<file path="src/rtl/io_cond_pkg.sv">
// Shared defaults and sizing helper for the board input conditioner.
package io_cond_pkg;
  localparam int SW_WIDTH_DEF  = 32;
  localparam int BTN_WIDTH_DEF = 4;
  localparam int TICK_DIV_DEF  = 50000;
  localparam int SAMPLES_DEF   = 4;

  function automatic int cnt_width(input int n);
    return (n <= 1) ? 1 : $clog2(n);
  endfunction
endpackage

</file>
<file path="src/rtl/debounce_bit.sv">
// One input bit: polarity fix, flop synchronizer, tick-sampled debounce counter.
module debounce_bit
  import io_cond_pkg::*;
#(
  parameter int SYNC_STAGES = 2,
  parameter int SAMPLES     = 4,
  parameter bit INVERT      = 1'b0
) (
  input  logic i_clk,
  input  logic i_rst,
  input  logic i_raw,
  input  logic i_tick,
  output logic o_stable,
  output logic o_upd
);
  localparam int CW = cnt_width(SAMPLES);
  localparam logic [CW-1:0] CNT_LAST = CW'(SAMPLES - 1);

  logic [SYNC_STAGES-1:0] sync_q;
  logic                   syn;
  logic                   stable_q, stable_d;
  logic [CW-1:0]          cnt_q, cnt_d;

  always_ff @(posedge i_clk or posedge i_rst) begin
    if (i_rst) sync_q <= '0;
    else       sync_q <= {sync_q[SYNC_STAGES-2:0], i_raw ^ INVERT};
  end

  assign syn = sync_q[SYNC_STAGES-1];

  // Any cycle back at the stable level restarts the count, glitches included.
  always_comb begin
    cnt_d    = cnt_q;
    stable_d = stable_q;
    o_upd    = 1'b0;
    if (syn == stable_q) begin
      cnt_d = '0;
    end else if (i_tick) begin
      if (cnt_q == CNT_LAST) begin
        stable_d = syn;
        cnt_d    = '0;
        o_upd    = 1'b1;
      end else begin
        cnt_d = cnt_q + 1'b1;
      end
    end
  end

  always_ff @(posedge i_clk or posedge i_rst) begin
    if (i_rst) begin
      cnt_q    <= '0;
      stable_q <= 1'b0;
    end else begin
      cnt_q    <= cnt_d;
      stable_q <= stable_d;
    end
  end

  assign o_stable = stable_q;
endmodule

</file>
<file path="src/rtl/io_input_cond.sv">
// Switch/button conditioner: shared sample tick, per-bit debouncers, edge pulses.
module io_input_cond
  import io_cond_pkg::*;
#(
  parameter int SW_WIDTH       = SW_WIDTH_DEF,
  parameter int BTN_WIDTH      = BTN_WIDTH_DEF,
  parameter int SYNC_STAGES    = 2,
  parameter int TICK_DIV       = TICK_DIV_DEF,
  parameter int SAMPLES        = SAMPLES_DEF,
  parameter bit BTN_ACTIVE_LOW = 1'b1
) (
  input  logic                 i_clk,
  input  logic                 i_rst,
  input  logic [SW_WIDTH-1:0]  i_sw_raw,
  input  logic [BTN_WIDTH-1:0] i_btn_raw,
  output logic [SW_WIDTH-1:0]  o_io_sw,
  output logic [BTN_WIDTH-1:0] o_io_btn,
  output logic [BTN_WIDTH-1:0] o_btn_press,
  output logic [BTN_WIDTH-1:0] o_btn_release,
  output logic                 o_sw_chg,
  output logic                 o_tick
);
  localparam int TW = cnt_width(TICK_DIV);
  localparam logic [TW-1:0] TICK_LAST = TW'(TICK_DIV - 1);

  logic [TW-1:0]        tick_cnt_q, tick_cnt_d;
  logic                 tick;
  logic [SW_WIDTH-1:0]  sw_stable, sw_upd;
  logic [BTN_WIDTH-1:0] btn_stable, btn_upd;
  logic [BTN_WIDTH-1:0] press_q, release_q;
  logic                 chg_q;

  // Tick is masked in reset so TICK_DIV=1 still shows 0 on o_tick there.
  assign tick       = (tick_cnt_q == TICK_LAST) && !i_rst;
  assign tick_cnt_d = (tick_cnt_q == TICK_LAST) ? '0 : tick_cnt_q + 1'b1;

  always_ff @(posedge i_clk or posedge i_rst) begin
    if (i_rst) tick_cnt_q <= '0;
    else       tick_cnt_q <= tick_cnt_d;
  end

  for (genvar g = 0; g < SW_WIDTH; g++) begin : g_sw
    debounce_bit #(
      .SYNC_STAGES(SYNC_STAGES),
      .SAMPLES    (SAMPLES),
      .INVERT     (1'b0)
    ) u_db (
      .i_clk   (i_clk),
      .i_rst   (i_rst),
      .i_raw   (i_sw_raw[g]),
      .i_tick  (tick),
      .o_stable(sw_stable[g]),
      .o_upd   (sw_upd[g])
    );
  end

  for (genvar g = 0; g < BTN_WIDTH; g++) begin : g_btn
    debounce_bit #(
      .SYNC_STAGES(SYNC_STAGES),
      .SAMPLES    (SAMPLES),
      .INVERT     (BTN_ACTIVE_LOW)
    ) u_db (
      .i_clk   (i_clk),
      .i_rst   (i_rst),
      .i_raw   (i_btn_raw[g]),
      .i_tick  (tick),
      .o_stable(btn_stable[g]),
      .o_upd   (btn_upd[g])
    );
  end

  // Pulses register alongside the stable flop, so they coincide with the new level.
  always_ff @(posedge i_clk or posedge i_rst) begin
    if (i_rst) begin
      press_q   <= '0;
      release_q <= '0;
      chg_q     <= 1'b0;
    end else begin
      press_q   <= btn_upd & ~btn_stable;
      release_q <= btn_upd & btn_stable;
      chg_q     <= |sw_upd;
    end
  end

  assign o_io_sw       = sw_stable;
  assign o_io_btn      = btn_stable;
  assign o_btn_press   = press_q;
  assign o_btn_release = release_q;
  assign o_sw_chg      = chg_q;
  assign o_tick        = tick;
endmodule

</file>
<file path="config.mk">
export PLATFORM = ihp-sg13g2
export DESIGN_NAME = io_input_cond
export DESIGN_NICKNAME = d
export VERILOG_FILES = /design/src/rtl/io_cond_pkg.sv /design/src/rtl/debounce_bit.sv /design/src/rtl/io_input_cond.sv
export SDC_FILE = /design/constraint.sdc
export NUM_CORES = 1
export LEC_CHECK = 0
export ABC_AREA = 0
export BUFFER_PORTS_ARGS = -buffer_cell sg13g2_buf_4
export CAP_MARGIN = 5
export CORE_AREA = 17 17 204 207
export CTS_CLUSTER_DIAMETER = 60
export DETAILED_ROUTE_END_ITERATION = 8
export DIE_AREA = 0 0 221 224
export PLACE_DENSITY_LB_ADDON = 0.12
export SETUP_SLACK_MARGIN = 0.02
export SYNTH_ARGS = -nofsm -noshare
export SYNTH_HDL_FRONTEND = slang
export SYNTH_SLANG_ARGS = --single-unit
</file>
<file path="constraint.sdc">
create_clock -name i_clk -period 8.7 [get_ports i_clk]
set_clock_uncertainty 0.1 [all_clocks]
set_input_delay 0.87 -clock i_clk [delete_from_list [all_inputs] [get_ports i_clk]]
set_output_delay 0.87 -clock i_clk [all_outputs]
set_load 0.1 [all_outputs]
</file>
## Word level (Yosys, flattened, before mapping)

Cells that the tools add are included.

- Bits in registers: 205
- Input port bits: 38
- Output and inout bits: 46

- Add/sub/neg operators: 37
- Eq/ne operators: 73
- Multiplexer cells: 217
- Bitwise gates (word level): 43
- Reductions and logical operators: 75

Operators by type and width:

| kind | count |
|---|---|
| $mux W2 | 108 |
| $mux W1 | 108 |
| $reduce_and A3 Y1 | 36 |
| $add A2 B1 Y2 const B | 36 |
| $eq A2 B2 Y1 const B | 36 |
| $reduce_bool A2 Y1 | 36 |
| $not A1 Y1 | 40 |
| $eq A1 B1 Y1 | 36 |
| $reduce_or A32 Y1 | 1 |
| $add A16 B1 Y16 const B | 1 |
| $eq A16 B16 Y1 const B | 1 |
| $mux W16 | 1 |
| $and A4 B4 Y4 | 2 |
| $not A4 Y4 | 1 |
| $logic_and A1 B1 Y1 | 1 |
| $logic_not A1 Y1 | 1 |

## Longest topological paths before layout

- Word-level depth: 5
- Depth in mapped cells: 9

## Hierarchy

A second synthesis with hierarchy kept.

- Cells, all modules: 644
- Area total of the unflattened synthesis: 14687.5 um^2

By module, submodules not included:

| module | instances | cells an instance | area an instance (um^2) |
|---|---|---|---|
| debounce_bit at g_sw[0].u_db ... | 32 | 15 | 350.2 |
| io_input_cond | 1 | 100 | 2059.3 |
| debounce_bit at g_btn[0].u_db ... | 4 | 16 | 355.6 |

## Least setup slack after synthesis

Ideal clock, no wire load.

- Kind: input to output
- Start: input port i_rst
- End: output port o_tick
- Arrival time: 4712 ps
- Data required time: 7730 ps
- Setup slack: 3018 ps
- Stages on the path: 3
- Path through: inv_1 -> nand2_1 -> inv_1

- Longest elaborated chain between the ends: 2

Ends and longest elaborated chain:

| item | line | RTL |
|---|---|---|
| start, declared | io_input_cond.sv:13 | `input logic i_rst,` |
| $logic_not A1 Y1 (no line) | n/a |  |
| $logic_and A1 B1 Y1 | io_input_cond.sv:34 | `assign tick = (tick_cnt_q == TICK_LAST) && !i_rst;` |
| end, declared | io_input_cond.sv:21 | `output logic o_tick` |

No other way between the ends.

## Final worst setup path

- Start: register tick_cnt_q[7]
- End: output port o_tick

- Longest elaborated chain between the ends: 2

Ends and longest elaborated chain:

| item | line | RTL |
|---|---|---|
| start, declared | io_input_cond.sv:26 | `logic [TW-1:0] tick_cnt_q, tick_cnt_d;` |
| start signal, assigned | io_input_cond.sv:39 | `else tick_cnt_q <= tick_cnt_d;` |
| $eq A16 B16 Y1 | io_input_cond.sv:34 |  |
| $logic_and A1 B1 Y1 | io_input_cond.sv:34 |  |

No other way between the ends.

==> key figures <==
Status
  • Outcome: complete, no violations

STA
  • RSZ-0062 raised after global routing: no
  • Rel. slew slack: 0.8254
  • Slew @ Worst Pin: roughly 0.44 ns
  • Final Hold Fails: 0
  • Max-fanout violation count: 0
  • Minimum clock period: 2.692 ns
  • Setup TNS Final: 0 ns
  • Hold Slack: approximately 0.09 ns
  • F_max: 371.4 MHz
  • Max Slew Vio Count: 0
  • Final setup viols: 0
  • Period utilization: 0.3095

Setup path
  • CP endpoint: o_tick
  • Critical path type: flop to output port
  • Reg2reg end: g_sw[8].u_db.o_stable
  • Highest net fanout along the worst path: 8
  • Setup crit end kind: output port
  • Arrival time worst endpoint: approximately 1.7 ns
  • Worst reg2reg setup slack: 6.29 ns
  • Worst R2R Path Depth: 9
  • FF-to-FF Start: tick_cnt_q[0]
  • CP startpoint: tick_cnt_q[7]
  • Critical Path RT: 7.73 ns
  • Worst setup SP type: flop

Global routing
  • Vias in the first global route: about 5500
  • Tot GR Track Use: 0.06217
  • Pin count of the biggest net entering global routing: 9
  • First-pass GRT wire length: approximately 37 mm
  • Initial antenna violation count: 0
  • Remaining global-route overflow: 0

Route
  • Metal4 routed WL: approximately 120 um
  • WL Metal2: roughly 13 mm
  • Via density: 6.182
  • Wire length per cell: roughly 28 um
  • Iteration-0 DRC Markers: roughly 260
  • Vias: about 5100
  • Residual DRC count: 0
  • First-pass DRT Iterations: 4
  • Post-route ant nets: 0
  • DR WL Metal3: a little under 10 mm
  • Final WL: around 23 mm

Synthesis
  • Gate Count Post-Synth: 702
  • Post-synthesis compound-gate area fraction: 0.04266
  • Largest area contributor in the netlist: dfrbpq_1
  • Syn nets: 740
  • Post-synth top area share: 0.6469
  • Synth Warn #: 1
  • Seq/Total Area, Yosys: 0.6469
  • Top-count cell post-synth: dfrbpq_1
  • Fraction of the mapped netlist area in simple logic gates: 0.1325
  • Post-synthesis xor/xnor area fraction: 0.08041
  • Register bit total from synthesis: ~210
  • Post-Synthesis Cell Area: about 16000 um2
  • Unique masters post-synth: 27
  • Main combinational cell family by area after synthesis: simple AND/OR/NAND/NOR gates
  • Mux contribution to synthesized area: 0.04208
  • Synth cell count leaders: dfrbpq_1 (205), xnor2_1 (82), nand3b_1 (68)
  • Top FF cell, synth: dfrbpq_1
  • Largest cells by area after synthesis: dfrbpq_1 (65%), xnor2_1 (7.7%), nand3b_1 (5.6%)
  • Post-Syn Area per Cell: between 20 and 25 um2

Power
  • Leak: around 1200 nW
  • Final Total Pwr: ~0.0021 W
  • P per Cell Area: ~120 nW/um2
  • Worst vdd ir: between 2000 and 2500 uV

Clock tree
  • Num CTS Buffers: 33
  • Total clock sinks: between 200 and 250
  • Worst-path clk slew: around 0.030 ns
  • H-tree level count: 2
  • Cts hold-fix bufs: 0
  • CTS tree: built
  • Skew-Pair Late Insertion Delay: roughly 0.30 ns
  • CTS Buffer Depth: 3
  • Post-CTS resize count: 0
  • Root Driver: buf_8
  • Setup Fix Bufs, Post-CTS: 0

Floorplanning
  • Row count: between 40 and 50
  • Die Y: between 200 and 250 um
  • Die area: 49500 um2
  • Starting Density: 0.4489
  • Well-tap cell count: 0
  • Core ar.: 34580 um2
  • Die Wd: 221 um
  • IO Count: 84

Min path
  • Min-Delay Path Class: flop to flop

Layout
  • Fin nets: between 800 and 900
  • Finished Cell Area: 18040 um2
  • Core Util, Final: 0.5216
  • N_diodes: 0
  • Layout overhead on the synthesized area: 16.20%
  • Share of cells above drive strength 1: 0.1498

Placed design
  • Post-DP HPWL: around 17 mm
  • IO buf count: 83
  • RD Place Congestion: between 0.4 and 0.5
  • Dpl cell area: 16520 um2

Flow run
  • Max Cap Viol: 0
registers in the layout, indices dropped and copies added, names as in the netlist:
register and cells:
g_btn.u_db.sync_q 8, g_sw.u_db.cnt_q 64, o_btn_press 4, o_btn_release 4, o_sw_chg 1, g_btn.u_db.o_stable 4
g_btn.u_db.cnt_q 8, g_sw.u_db.o_stable 32, g_sw.u_db.sync_q 64, tick_cnt_q 16
worst min path at each step:
stage / to / cells past startpoint / start / slack, ns
final: g_sw[24].u_db.sync_q[1] / 0 / g_sw[24].u_db.sync_q[0] / 0.09
after CTS: g_sw[21].u_db.sync_q[1] / 0 / g_sw[21].u_db.sync_q[0] / 0.09
after global placement: g_sw[24].u_db.sync_q[1] / 0 / g_sw[24].u_db.sync_q[0] / 0.08
after global routing: g_sw[21].u_db.sync_q[1] / 0 / g_sw[21].u_db.sync_q[0] / 0.09
after floorplan: g_btn[0].u_db.sync_q[1] / 0 / g_btn[0].u_db.sync_q[0] / 0.08
after detailed placement: g_sw[12].u_db.sync_q[1] / 0 / g_sw[12].u_db.sync_q[0] / 0.08
final cells by class:
type | count | area (um2)
fill | 1800 | 16550
sequential | 205 | 10040
multi-input combinational | 395 | 4621
timing repair buffer | 137 | 1597
clock buffer | 37 | 1482
inverter | 48 | 261.3
clock inverter | 6 | 34.47
layout by cell type, fill, tap and decap left out, drive strengths merged:
master,synthesis,final
inv,48,54
xor2,4,4
nor4,7,7
nor2,48,48
and4,2,2
buf,54,174
nand4,11,11
nor2b,3,3
nand3b,68,68
xnor2,82,82
a21oi,37,37
or4,2,2
o21ai,36,36
nand3,41,41
mux2,36,36
and2,2,2
nor3,3,3
or2,1,1
nand2,8,8
and3,4,4
dfrbpq,205,205
critical path, stage by stage (launching register included):
cell      delay, ns
dfrbpq_1       0.20
or4_1          0.23
or4_1          0.22
nor3_2         0.25
nand2_1        0.23
inv_1          0.10
buf_4          0.18
cells by family after synthesis:
| logic type | count (synthesis) |
|---|---|
| flops | 205 |
| xor+xnor | 86 |
| compound gates | 73 |
| mux | 36 |
| simple gates | 200 |
| buf+inv | 102 |
metrics by stage:
stage / std cells / setup WS [ns]
after floorplan: 702 / 3.018
after global placement: 785 / 6.054
after detailed placement: 785 / 5.988
after CTS: 828 / 5.954
after global routing: 828 / 5.807
final: 828 / 6.008
routing by layer:
metal   GRT usage  part of all wire
Metal2     0.1573              0.56
Metal3    0.09690              0.43
Metal4          0            0.0052
Metal5          0                 0
power by group:
part	internal, W	total [W]	switching, W
clock	0.000542	0.000817	0.000273
combinational	0.0000150	0.0000332	0.0000180
sequential	0.00128	0.00128	0.00000420
(Power assumes the default switching activity.)
